`config.mk`:
```
export PLATFORM = asap7
export DESIGN_NAME = chunked_adder
export DESIGN_NICKNAME = d
export VERILOG_FILES = /design/src/rtl/chunked_adder_pkg.sv /design/src/rtl/chunked_adder_chunk_add.sv /design/src/rtl/chunked_adder.sv
export SDC_FILE = /design/constraint.sdc
export NUM_CORES = 1
export LEC_CHECK = 0
export ABC_AREA = 0
export BUFFER_PORTS_ARGS = -buffer_cell BUFx2_ASAP7_75t_R
export CORE_MARGIN = 1
export CORE_UTILIZATION = 45
export CORNER = TC
export DETAILED_ROUTE_END_ITERATION = 10
export PLACE_DENSITY = 0.68
export SLEW_MARGIN = 5
export SYNTH_ARGS = -nofsm -noshare
export SYNTH_HDL_FRONTEND = slang
export SYNTH_SLANG_ARGS = --single-unit
export TNS_END_PERCENT = 20
```
`constraint.sdc`:
```
# times in ps, capacitances in fF
create_clock -name clk -period 480 [get_ports clk]
set_input_delay 48 -clock clk [delete_from_list [all_inputs] [get_ports clk]]
set_output_delay 48 -clock clk [all_outputs]
set_load 1 [all_outputs]
```
`src/rtl/chunked_adder_pkg.sv`:
```
// Shared types and default sizing for the chunked multi-cycle adder.
package chunked_adder_pkg;

    typedef enum logic [1:0] {
        IDLE = 2'd0,
        ADD  = 2'd1,
        DONE = 2'd2
    } state_t;

    localparam int DEF_WIDTH = 16;
    localparam int DEF_CHUNK = 4;

endpackage

```
`src/rtl/chunked_adder_chunk_add.sv`:
```
// Combinational CHUNK-wide adder slice used once per cycle by chunked_adder.
module chunk_add
    import chunked_adder_pkg::*;
#(
    parameter int CHUNK = DEF_CHUNK
) (
    input  logic [CHUNK-1:0] a,
    input  logic [CHUNK-1:0] b,
    input  logic             ci,
    output logic [CHUNK-1:0] s,
    output logic             co
);

    assign {co, s} = {1'b0, a} + {1'b0, b} + {{CHUNK{1'b0}}, ci};

endmodule

```
`src/rtl/chunked_adder.sv`:
```
// Multi-cycle adder producing CHUNK sum bits per cycle with a valid/ready handshake.
// Optional signed-overflow output enabled by defining CHUNKED_ADDER_OVF_EN.
module chunked_adder
    import chunked_adder_pkg::*;
#(
    parameter int WIDTH = DEF_WIDTH,
    parameter int CHUNK = DEF_CHUNK
) (
    input  logic             clk,
    input  logic             rst,
    input  logic [WIDTH-1:0] A,
    input  logic [WIDTH-1:0] B,
    input  logic             cin,
    input  logic             in_valid,
    output logic             in_ready,
    output logic [WIDTH-1:0] sum,
    output logic             carry,
    output logic             out_valid,
`ifdef CHUNKED_ADDER_OVF_EN
    output logic             ovf,
`endif
    input  logic             out_ready
);

    localparam int NCHUNK = WIDTH / CHUNK;
    localparam int IDX_W  = (NCHUNK > 1) ? $clog2(NCHUNK) : 1;

    if ((CHUNK < 1) || (CHUNK > WIDTH) || ((WIDTH % CHUNK) != 0)) begin : g_bad_cfg
        $error("chunked_adder: WIDTH must be a positive multiple of CHUNK");
    end

    state_t             r_state;
    logic [WIDTH-1:0]   r_a;
    logic [WIDTH-1:0]   r_b;
    logic [WIDTH-1:0]   r_sum;
    logic               r_carry;
    logic               r_out_valid;
    logic [IDX_W-1:0]   r_idx;
    logic [CHUNK-1:0]   w_a_chunk;
    logic [CHUNK-1:0]   w_b_chunk;
    logic [CHUNK-1:0]   w_s;
    logic               w_co;
    logic               w_last;

    assign w_a_chunk = r_a[r_idx*CHUNK +: CHUNK];
    assign w_b_chunk = r_b[r_idx*CHUNK +: CHUNK];
    assign w_last    = (r_idx == IDX_W'(NCHUNK - 1));

    chunk_add #(.CHUNK(CHUNK)) u_chunk_add (
        .a  (w_a_chunk),
        .b  (w_b_chunk),
        .ci (r_carry),
        .s  (w_s),
        .co (w_co)
    );

`ifdef CHUNKED_ADDER_OVF_EN
    logic r_ovf;
    logic w_cin_msb;

    // On the last chunk the operand MSBs and the sum MSB recover the carry into the MSB.
    assign w_cin_msb = r_a[WIDTH-1] ^ r_b[WIDTH-1] ^ w_s[CHUNK-1];

    always_ff @(posedge clk or posedge rst) begin
        if (rst) begin
            r_ovf <= 1'b0;
        end else if ((r_state == ADD) && w_last) begin
            r_ovf <= w_cin_msb ^ w_co;
        end
    end

    assign ovf = r_ovf;
`endif

    always_ff @(posedge clk or posedge rst) begin
        if (rst) begin
            r_state     <= IDLE;
            r_a         <= '0;
            r_b         <= '0;
            r_sum       <= '0;
            r_carry     <= 1'b0;
            r_out_valid <= 1'b0;
            r_idx       <= '0;
        end else begin
            case (r_state)
                IDLE: begin
                    if (in_valid) begin
                        r_a     <= A;
                        r_b     <= B;
                        r_carry <= cin;
                        r_idx   <= '0;
                        r_state <= ADD;
                    end
                end
                ADD: begin
                    r_sum[r_idx*CHUNK +: CHUNK] <= w_s;
                    r_carry                     <= w_co;
                    if (w_last) begin
                        r_idx       <= '0;
                        r_out_valid <= 1'b1;
                        r_state     <= DONE;
                    end else begin
                        r_idx <= r_idx + 1'b1;
                    end
                end
                DONE: begin
                    if (out_ready) begin
                        r_out_valid <= 1'b0;
                        r_state     <= IDLE;
                    end
                end
                default: begin
                    r_out_valid <= 1'b0;
                    r_state     <= IDLE;
                end
            endcase
        end
    end

    // Masked by rst so the block never advertises readiness while held in reset.
    assign in_ready  = (r_state == IDLE) && !rst;
    assign sum       = r_sum;
    assign carry     = r_carry;
    assign out_valid = r_out_valid;

endmodule

```
# --- After elaboration in Yosys (flattened, before gate mapping) ---
# Cells that the tools add are included.
word_totals:
  n_memories: 0
  rom_bits: 0
  ram_bits: 0
  elab_cells: 43
  regBits: 54
  latchBits: 0
classes:
  n_lt_le_gt_ge: 0
  reduce_logical: 8
  mul: 0
  shift: 4
  muxes: 13
  n_eq_ne: 6
  add_sub_neg: 4
  div_mod_pow: 0
  bitwise_logic: 1
op_table:
  columns: ["op", "n"]
  rows:
  - ["4-bit negator with 34-bit output", 1]
  - ["4-bit by 34-bit variable shift with 16-bit output (first input constant)", 1]
  - ["4-bit by 34-bit variable part select with 16-bit output", 1]
  - ["16-bit by 5-bit variable part select with 4-bit output", 2]
  - ["16-bit bitwise mux", 1]
  - ["2-bit 2-to-1 mux", 5]
  - ["2-bit inequality test (second input constant)", 3]
  - ["2-bit one-hot mux with 3 select lines", 1]
  - ["3-bit AND reduction", 2]
  - ["4-bit by 4-bit adder with 5-bit output", 1]
  - ["5-bit by 1-bit adder with 5-bit output", 1]
  - ["2-bit equality test (second input constant)", 2]
  - ["2-bit one-hot mux with 2 select lines", 1]
  - ["2-bit AND reduction", 2]
  - ["1-bit 2-to-1 mux", 3]
  - ["1-bit one-hot mux with 3 select lines", 1]
  - ["2-bit by 1-bit adder with 2-bit output (second input constant)", 1]
  - ["2-bit by 1-bit equality test with 1-bit output (second input constant)", 1]
  - ["2-bit zero test", 1]
  - ["1-bit one-hot mux with 2 select lines", 1]
  - ["2-bit nonzero test", 1]
  - ["1-bit logical AND", 1]
  - ["1-bit zero test", 1]
  - ["1-bit inverter", 1]

# --- Logic depth before layout (Yosys ltp) ---
# Gate-level depths: netlist (run 1).
logic_depth:
  word_depth: 5
  ltp_mapped: 13
  depth_no_buf: 10

# --- Hierarchy ---
# Synthesis (run 1) repeated with hierarchy kept, for this count alone.
unflattened:
  cells_unflattened: 279
  hier_area_um2: 41.334
by_module_without_submodules:
  columns: ["mod", "area_each_um2", "instances", "seq_area_each_um2", "cells_each"]
  rows:
  - ["chunked_adder", 39.541, 1, 20.470, 265]
  - ["chunk_add", 1.793, 1, 0.000, 14]

# --- Worst setup path after synthesis (run 1) ---
# OpenSTA, ideal clock, no wires.
synth_path:
  kind: "flip-flop to flip-flop"
  from: "register r_idx[1]"
  to: "register r_sum[1] (netlist: sum[1])"
  path_buffers: 3
  stages_incl_launch_ff: 13
  path_slack_ps: 58.7
  arrival_time_ps: 401.7
  required_time_ps: 460.4
  period_less_slack_ps: 421.3
  cell_sequence: "DFFASRHQNx1 BUFx12f BUFx6f BUFx2 AND2x2 AO21x1 OR2x2 OA21x2 FAx1 INVx1 FAx1 AND4x1 AO21x1"
synth_via:
  elab_chain_cells: 5
  word_cells_on_any_way: 8
  classes_between: "add/sub (3); shift (4); mux (1)"
synth_lines:
  columns: ["element", "line", "text"]
  rows:
  - ["from (decl)", "chunked_adder.sv:38", "logic [IDX_W-1:0] r_idx;"]
  - ["from (signal assigned)", "chunked_adder.sv:103", "r_idx <= r_idx + 1'b1;"]
  - ["16-bit by 5-bit variable part select with 4-bit output, on equally long branches", "chunked_adder.sv:45, chunked_adder.sv:46", null]
  - ["4-bit by 4-bit adder with 5-bit output", "chunked_adder_chunk_add.sv:14", "assign {co, s} = {1'b0, a} + {1'b0, b} + {{CHUNK{1'b0}}, ci};"]
  - ["5-bit by 1-bit adder with 5-bit output", "chunked_adder_chunk_add.sv:14", null]
  - ["4-bit by 34-bit variable part select with 16-bit output", "chunked_adder.sv:96", "r_sum[r_idx*CHUNK +: CHUNK] <= w_s;"]
  - ["16-bit bitwise mux *", "chunked_adder.sv:96", null]
  - ["to (signal, indexed assignment)", "chunked_adder.sv:96", null]
  - ["to (decl)", "chunked_adder.sv:35", "logic [WIDTH-1:0] r_sum;"]
# Mark *: on every way between the ends. The rest lies on a longest branch, timed or not.
# A chain may end at the register's enable or synchronous reset.

# --- Worst setup path after layout (run 1) ---
# Same ends and word-level chain as after synthesis.

==> reports/metrics.csv, run 1 <==
metric,value,unit
cells after synthesis,284,
Yosys reg bits,54,
required time worst endpoint,523,ps
yosys warns,1,
Final Instance Area,51.3,um2
final core occ,56.5,%
Vias,2787,
Mean Syn Cell Area,0.147,um2
CTS Buffer Depth,2,
"Cell Area, Synth",41.9,um2
Rows,35,
GP Congestion,0.548,
startpoint class of the critical path,flop,
RSZ-0062 raised after global routing,false,
number of setup buffers added after CTS,0,
final hold slack,3.31,ps
share of layout cells above drive strength 1,40.7,%
die height,11.6,um
post-route ant nets,0,
worst-skew pair later-pin latency,58,ps
pre-CTS WS,43.8,ps
clock sinks,54,
DR iter-0 viols,85,
Routed WL,716,um
GR Util All Layers,6.52,%
Starting Density,46.1,%
DIE WIDTH,11.6,um
total negative slack,0,ps
cts repair resizes,0,
DRC violations left,0,
CORE AREA,90.8,um2
fillers,526,
total gr overflow,0,
CTS H-tree lvls,2,
Worst-path clk slew,46,ps
Post-DP HPWL,541,um
first-pass GRT wire length,1160,um
worst vdd ir,4160,uV
Register Area,20.5,um2
top cell type's share of synthesized area,48.9,%
Ports,56,
Initial DRT Pass Iterations,2,
final setup fails,0,
Vias/cell,5.81,
Yosys top cell by area,DFFASRHQNx1,
Root Driver,BUFx2,
Layout Skew,5.73,ps
antenna cells,0,
CTS tree,done,
largest net degree at the start of global routing,55,
Yosys cell types,32,
Post-synth ARST share,100,%
slew of the pin with the lowest slew margin,211,ps
Area Overhead vs Synth,22.5,%
critical-path maximum fanout,16,
Routed WL per cell,1.49,um
vias in the first global route,2564,
multi-input logic area,18.1,um2
"Seq/Total Area, Yosys",48.9,%
Fmax achieved,2.24,GHz
status,"finished, final reports clean",
"count leader, synth",NAND2x1,
Fin. Hold Viols,0,
min Tclk post-route,447,ps
I/O Buffers,55,
largest cells by area after synthesis,"DFFASRHQNx1, NAND2x1, OA21x2, INVx1, OA211x2",
Final Slew Violations,0,
Critical Path AT,490,ps
Leakage,31.7,nW
Max-cap violations,0,
Final WS setup,32.8,ps
Crit Path Class,reg2reg,
full die area,136,um2
final net count,449,
Placement Cell Area,49.2,um2
Rel. slew slack,34.0,%
fin crit share,93.2,%
crit end category,flop,
worst hold path class,in2reg,
synth cell count leaders,"NAND2x1, DFFASRHQNx1, OA21x2, INVx1, AO21x1",
Power Dens Cells,16600,mW/mm2
CTS buffer count,5,
Synth Flop Type,DFFASRHQNx1,
-- final cells by class --
type | count | share of cell area (%)
tie cells | 54 | 4.60
multi-input cells | 177 | 35.4
well taps | 70 | 3.98
clock buffers | 6 | 1.05
flip-flops and latches | 54 | 39.9
clock inverters | 1 | 0.142
inverters | 36 | 3.13
repair buffers | 82 | 11.8
-- state kept, by name, summed over array words and instances, names as in the netlist --
register,count
out_valid,1
sum,16
r_state,2
r_a,16
carry,1
r_idx,2
r_b,16
-- cell families after synthesis --
group	synth area share, %
flip-flops	48.9
XOR/XNOR	1.22
other	0.104
AND/OR/NAND/NOR	19.9
AO/OA/AOI/OAI	20.6
adder cells (fa/ha/maj)	1.60
buffers and inverters	7.69
-- cell usage in the layout (no fill, tap or decap), types with 2 or more instances in the layout --
cell type	instances
AND3x1	5
INVx1	34
INVx2	2
OAI21x1	2
AO21x1	13
NAND2x1	56
BUFx2	80
BUFx3	7
AOI21x1	3
DFFASRHQNx1	54
NOR2x1	4
AND4x1	2
OR2x2	5
AND2x2	7
OA21x2	44
MAJx2	2
OR4x1	2
OA211x2	11
FAx1	2
TIEHIx1	54
OR3x1	7
OA31x2	4
-- per-stage QoR --
step                instances  power, mW
detailed placement        453      0.800
global placement          453      0.796
global route              480      0.888
CTS                       460      0.855
floorplan                 337      0.740
finish                    480      0.853
-- layer usage --
layer / track usage, % / vias up / wire [um]
M1: - / 1110 / -
M7: 0 / - / 0
M5: 1.96 / 0 / 26
M6: 0 / 0 / 0
M2: 15.1 / 1542 / 286
M4: 2.48 / 31 / 54
M3: 12.6 / 104 / 349
-- final timing paths --
check	to	from	cells after the start	slack [ps]
worst min register to register	r_b[11]$_DFFE_PP0P_	r_b[11]$_DFFE_PP0P_	2	67
worst min-delay path	r_b[0]$_DFFE_PP0P_	B[0]	2	3
max in group asynchronous	r_a[13]$_DFFE_PP0P_	rst	3	408
worst max register to register	sum[1]$_DFFE_PP0P_	r_idx[1]$_DFFE_PP0P_	9	33
worst max-delay path	sum[1]$_DFFE_PP0P_	r_idx[1]$_DFFE_PP0P_	9	33
min in group asynchronous	r_state[1]$_DFFE_PP0P_	rst	3	34
-- worst max-delay path, cell delays in order, from the launching register on --
cell and delay (ps):
DFFASRHQNx1 118, INVx2 41, AO21x1 29, OR2x2 22
OA21x2 20, FAx1 35, INVx1 23, FAx1 83
AND4x1 42, AO21x1 17
-- timing repair --
action / 4_1_cts / 5_1_grt
endpoints found under the setup margin: 0 / 0
hold endpoints to repair: 0 / 20
hold buffers: 0 / 20
-- power by group --
part	total (mW)	switching (mW)	internal, mW
sequential	0.290	0.0554	0.235
clock	0.0586	0.0400	0.0186
combinational	0.505	0.245	0.259
total	0.853	0.340	0.513
(Power assumes the default switching activity.)
==> inputs of run 2 (changes only) <==
--- a/config.mk
+++ b/config.mk
@@ -5,8 +5,7 @@
 export SDC_FILE = /design/constraint.sdc
 export NUM_CORES = 1
 export LEC_CHECK = 0
-export ABC_AREA = 0
-export BUFFER_PORTS_ARGS = -buffer_cell BUFx2_ASAP7_75t_R
+export BUFFER_PORTS_ARGS = -buffer_cell BUFx3_ASAP7_75t_R
 export CORE_MARGIN = 1
 export CORE_UTILIZATION = 45
 export CORNER = TC
==> run 2 against run 1 <==
Global-route usage hardly changed. Register-to-register slack better by 5 ps. Maximum frequency is 1.2% higher. Largest cell class unchanged.
==> reports/metrics.csv, run 2 (synthesis results as in run 1) <==
metric,value,unit,change
Root Driver,BUFx2,,unchanged
first-pass GRT wire length,1180,um,was 1160 um
final setup fails,0,,unchanged
Placed Cells,453,,unchanged
die height,11.6,um,unchanged
Vias/cell,5.75,,was 5.81
Rel. slew slack,32.1,%,was 34.0%
Routed WL,720,um,was 716 um
Crit-path slowest cell,DFFASRHQNx1,,unchanged
startpoint class of the critical path,flop,,unchanged
CTS Buffer Depth,2,,unchanged
vias in the first global route,2561,,"was 2,564"
total gr overflow,0,,unchanged
Initial DRT Pass Iterations,3,,was 2
Placement Cell Area,50.0,um2,was 49.2 um2
Routed WL per cell,1.47,um,was 1.49 um
cts repair resizes,0,,unchanged
CTS H-tree lvls,2,,unchanged
RSZ-0062 raised after global routing,false,,unchanged
Fmax achieved,2.26,GHz,was 2.24 GHz
fillers,525,,was 526
Layout Skew,7.08,ps,was 5.73 ps
DIE WIDTH,11.6,um,unchanged
Leakage,34.2,nW,was 31.7 nW
share of layout cells above drive strength 1,42.3,%,was 40.7%
slew of the pin with the lowest slew margin,217,ps,was 211 ps
cell depth of the worst min-delay path,2,,unchanged
total negative slack,0,ps,unchanged
Ports,56,,unchanged
CTS buffer count,5,,unchanged
DRC violations left,0,,unchanged
full die area,136,um2,unchanged
min-delay src,B[13],,was B[0]
Vias,2824,,"was 2,787"
largest net degree at the start of global routing,55,,unchanged
Starting Density,46.1,%,unchanged
"commonest non-fill, non-tap cell in the layout",BUFx3,,was BUFx2
Fin. Hold Viols,0,,unchanged
Non-Filler Instances,491,,was 480
R2R Path Start,r_idx[1]$_DFFE_PP0P_,,unchanged
final net count,459,,was 449
Area Overhead vs Synth,26.1,%,was 22.5%
CORE AREA,90.8,um2,unchanged
Worst-path clk slew,45,ps,was 46 ps
Crit Path Class,reg2reg,,unchanged
critical-path maximum fanout,16,,unchanged
CTS tree,done,,unchanged
FF-to-FF End,sum[1]$_DFFE_PP0P_,,unchanged
worst hold path class,in2reg,,unchanged
"commonest cells after routing, fill and taps aside","BUFx3, NAND2x1, DFFASRHQNx1, TIEHIx1, OA21x2",,"was BUFx2, NAND2x1, DFFASRHQNx1, TIEHIx1, OA21x2"
worst path cell trace,"INVx2, AO21x1, OR2x2, OA21x2, FAx1, INVx1, FAx1, AND4x1, AO21x1",,unchanged
Post-DP HPWL,545,um,was 541 um
I/O Buffers,55,,unchanged
status,"finished, final reports clean",,unchanged
worst vdd ir,5030,uV,was 4160 uV
Power Total,0.862,mW,was 0.853 mW
WHS Endpoint,r_b[13]$_DFFE_PP0P_,,was r_b[0]$_DFFE_PP0P_
Final Slew Violations,0,,unchanged
min Tclk post-route,442,ps,was 447 ps
GR Util All Layers,6.54,%,was 6.52%
required time worst endpoint,524,ps,was 523 ps
GP Congestion,0.548,,about the same
Max-cap violations,0,,unchanged
number of setup buffers added after CTS,0,,unchanged
post-route ant nets,0,,unchanged
R2R depth,9,,unchanged
antenna cells,0,,unchanged
Final WS setup,38.2,ps,was 32.8 ps
DR iter-0 viols,127,,was 85
Power Dens Cells,16300,mW/mm2,"was 16,600 mW/mm2"
crit end category,flop,,unchanged
largest stage delay on the critical path,119,ps,was 118 ps
# hold bufs at CTS,1,,was 0
Reg2Reg Setup Slack,38,ps,was 33 ps
pre-CTS WS,41.4,ps,was 43.8 ps
Final Instance Area,52.8,um2,was 51.3 um2
fin crit share,92.0,%,was 93.2%
clock sinks,54,,unchanged
worst-skew pair later-pin latency,58,ps,about the same
Critical Path AT,485,ps,was 490 ps
Rows,35,,unchanged
run 2: cell types whose count changed in the layout (fill, tap and decap cells not counted):
cell / change
BUFx2: -43
BUFx3: +55
BUFx8: -1
run 2: worst max path at each step:
stage / from / endpoint / slack, ps / cells after the start
floorplan: r_idx[1]$_DFFE_PP0P_ / sum[1]$_DFFE_PP0P_ / 59 / 12
global placement: r_idx[1]$_DFFE_PP0P_ / sum[1]$_DFFE_PP0P_ / 51 / 9
detailed placement: r_idx[1]$_DFFE_PP0P_ / sum[1]$_DFFE_PP0P_ / 41 / 9
CTS: r_idx[1]$_DFFE_PP0P_ / sum[1]$_DFFE_PP0P_ / 35 / 9
global route: r_idx[1]$_DFFE_PP0P_ / sum[1]$_DFFE_PP0P_ / 14 / 9
finish: r_idx[1]$_DFFE_PP0P_ / sum[1]$_DFFE_PP0P_ / 38 / 9
run 2: routing by layer:
| metal | up-vias | wire length [um] | GRT usage (%) | share of wire, % |
|---|---|---|---|---|
| M5 | 0 | 29 | 2.23 | 4.0 |
| M4 | 33 | 58 | 2.28 | 8.1 |
| M3 | 122 | 351 | 12.7 | 49 |
| M2 | 1538 | 279 | 14.9 | 39 |
| M7 | - | 0 | 0 | 0 |
| M6 | 0 | 0 | 0 | 0 |
| M1 | 1131 | - | - | - |
run 2: power by group:
group | total [mW] | switching (mW) | internal, mW
Clock | 0.0552 | 0.0395 | 0.0156
Sequential | 0.290 | 0.0552 | 0.235
Combinational | 0.517 | 0.247 | 0.270
Total | 0.862 | 0.341 | 0.521
run 2: worst max-delay path: cells and delay by family (launching register included):
family          cells  cell delay (ps)
flops               1              119
buf+inv             2               64
simple gates        2               63
compound gates      3               66
fa+ha+maj           2              113
run 2: layout make-up:
cell class,count,area (um2),area share [%]
Clock buffer,7,0.510,0.966
Clock inverter,1,0.0729,0.138
Inverter,36,1.60,3.04
Multi-Input combinational cell,177,18.1,34.3
Sequential cell,54,20.5,38.8
Tap cell,70,2.04,3.87
Tie cell,54,2.36,4.47
Timing Repair Buffer,92,7.61,14.4
run 2: through the flow:
| stage | hold WS (ps) | util (%) |
|---|---|---|
| 6_report | 4.03 | 58.1 |
| 5_1_grt | 0.291 | 58.1 |
| 4_1_cts | 0.0467 | 55.8 |
| 3_5_place_dp | 70.3 | 55.1 |
| 3_3_place_gp | 70.4 | 55.1 |
| 2_1_floorplan | 57.2 | - |
==> inputs of run 3 (changes only) <==
--- a/config.mk
+++ b/config.mk
@@ -9,6 +9,7 @@
 export CORE_MARGIN = 1
 export CORE_UTILIZATION = 45
 export CORNER = TC
+export CTS_BUF_LIST = BUFx8_ASAP7_75t_R
 export DETAILED_ROUTE_END_ITERATION = 10
 export PLACE_DENSITY = 0.68
 export SLEW_MARGIN = 5
==> run 3 against run 2 <==
Power up 2.4%. Clock power up 42%. Utilization down 1.9 points. Via count down 3.6%. Sequential power about the same. Hold slack better by 14 ps. Combinational power down 1%. Critical path depth unchanged. Critical path type unchanged.
==> reports/metrics.csv, run 3 (synthesis results as in run 1) <==
metric,value,unit,change
"commonest cells after routing, fill and taps aside","BUFx3, NAND2x1, DFFASRHQNx1, TIEHIx1, OA21x2",,unchanged
status,"finished, final reports clean",,unchanged
Starting Density,46.1,%,unchanged
Critical Path AT,470,ps,was 485 ps
GP Congestion,0.548,,unchanged
Crit Path Class,reg2reg,,unchanged
DRC violations left,0,,unchanged
# hold bufs at CTS,0,,was 1
DR iter-0 viols,125,,was 127
Vias,2722,,"was 2,824"
total gr overflow,0,,unchanged
share of layout cells above drive strength 1,37.3,%,was 42.3%
Rel. slew slack,32.1,%,about the same
DIE WIDTH,11.6,um,unchanged
CORE AREA,90.8,um2,unchanged
fin crit share,91.2,%,was 92.0%
slew of the pin with the lowest slew margin,217,ps,about the same
CTS buffer count,5,,unchanged
Fin. Hold Viols,0,,unchanged
Fmax achieved,2.28,GHz,was 2.26 GHz
antenna cells,0,,unchanged
crit end category,flop,,unchanged
total negative slack,0,ps,unchanged
Initial DRT Pass Iterations,3,,unchanged
Rows,35,,unchanged
Ports,56,,unchanged
Final Slew Violations,0,,unchanged
I/O Buffers,55,,unchanged
Worst-path clk slew,20,ps,was 45 ps
Routed WL,706,um,was 720 um
required time worst endpoint,512,ps,was 524 ps
Routed WL per cell,1.53,um,was 1.47 um
GR Util All Layers,6.56,%,was 6.54%
final net count,429,,was 459
final setup fails,0,,unchanged
Power Dens Cells,17300,mW/mm2,"was 16,300 mW/mm2"
Max-cap violations,0,,unchanged
final core occ,56.2,%,was 58.1%
pre-CTS WS,41.4,ps,unchanged
cts repair resizes,0,,unchanged
first-pass GRT wire length,1180,um,about the same
Leakage,32.9,nW,was 34.2 nW
worst-skew pair later-pin latency,50,ps,was 58 ps
CTS Buffer Depth,2,,unchanged
Vias/cell,5.90,,was 5.75
Post-DP HPWL,545,um,unchanged
min Tclk post-route,438,ps,was 442 ps
full die area,136,um2,unchanged
Layout Skew,3.23,ps,was 7.08 ps
largest net degree at the start of global routing,55,,unchanged
post-route ant nets,0,,unchanged
worst vdd ir,5030,uV,about the same
Area Overhead vs Synth,22.0,%,was 26.1%
RSZ-0062 raised after global routing,false,,unchanged
Final WS setup,42.3,ps,was 38.2 ps
largest stage delay on the critical path,112,ps,was 119 ps
worst hold path class,in2reg,,unchanged
CTS tree,done,,unchanged
vias in the first global route,2550,,"was 2,561"
clock sinks,54,,unchanged
critical-path maximum fanout,16,,unchanged
worst path cell trace,"INVx2, AO21x1, OR2x2, OA21x2, FAx1, INVx1, FAx1, AND4x1, AO21x1",,unchanged
die height,11.6,um,unchanged
startpoint class of the critical path,flop,,unchanged
"commonest non-fill, non-tap cell in the layout",BUFx3,,unchanged
number of setup buffers added after CTS,0,,unchanged
CTS H-tree lvls,2,,unchanged
Crit-path slowest cell,DFFASRHQNx1,,unchanged
Root Driver,BUFx8,,was BUFx2
## run 3: cell types whose count changed in the layout (fill, tap and decap cells not counted), sizes merged
| cell | change |
|---|---|
| BUF | -32 |
| INV | +2 |
## run 3: power by group
| group | leakage (nW) | switching (mW) | internal, mW |
|---|---|---|---|
| Sequential | 10.0 | 0.0553 | 0.236 |
| Clock | 1.32 | 0.0411 | 0.0373 |
| Combinational | 21.5 | 0.245 | 0.267 |
## run 3: per-stage QoR
step / std cells / hold WS (ps) / area (um2) / power (mW)
after floorplan: 337 / 57.2 / 44.2 / 0.740
after global placement: 453 / 70.4 / 50.0 / 0.808
after detailed placement: 453 / 70.3 / 50.0 / 0.812
after CTS: 461 / 17.9 / 51.1 / 0.889
after global routing: 461 / 16.0 / 51.1 / 0.919
final: 461 / 17.8 / 51.1 / 0.882
## run 3: area by class of cell
class	instances	area (um2)
Fill cell	533	39.8
Sequential cell	54	20.5
Multi-Input combinational cell	177	18.1
Timing Repair Buffer	62	5.42
Tie cell	54	2.36
Tap cell	70	2.04
Inverter	36	1.60
Clock buffer	5	0.875
Clock inverter	3	0.160
## run 3: worst max-delay path, delay by kind of cell (launching register included)
family | cells | cell delay, ps
compound gates | 3 | 66
fa+ha+maj | 2 | 113
buf+inv | 2 | 64
flops | 1 | 112
simple gates | 2 | 63
## run 3: final timing paths
| path | from | to | slack [ps] | depth (start not counted) |
|---|---|---|---|---|
| setup / recovery | r_idx[1]$_DFFE_PP0P_ | sum[1]$_DFFE_PP0P_ | 42 | 9 |
| hold / removal | A[2] | r_a[2]$_DFFE_PP0P_ | 18 | 2 |
| setup reg to reg | r_idx[1]$_DFFE_PP0P_ | sum[1]$_DFFE_PP0P_ | 42 | 9 |
| hold reg to reg | sum[0]$_DFFE_PP0P_ | sum[0]$_DFFE_PP0P_ | 70 | 2 |
| max in group asynchronous | rst | r_b[5]$_DFFE_PP0P_ | 397 | 3 |
| min in group asynchronous | rst | r_idx[0]$_DFFE_PP0P_ | 47 | 3 |
## run 3: metal layers
metal | wire length (um) | up-vias | global-route usage (%)
M7 | 0 | - | 0
M1 | - | 1071 | -
M6 | 0 | 0 | 0
M4 | 61 | 34 | 2.31
M5 | 32 | 0 | 2.42
M2 | 278 | 1485 | 14.9
M3 | 334 | 132 | 12.7
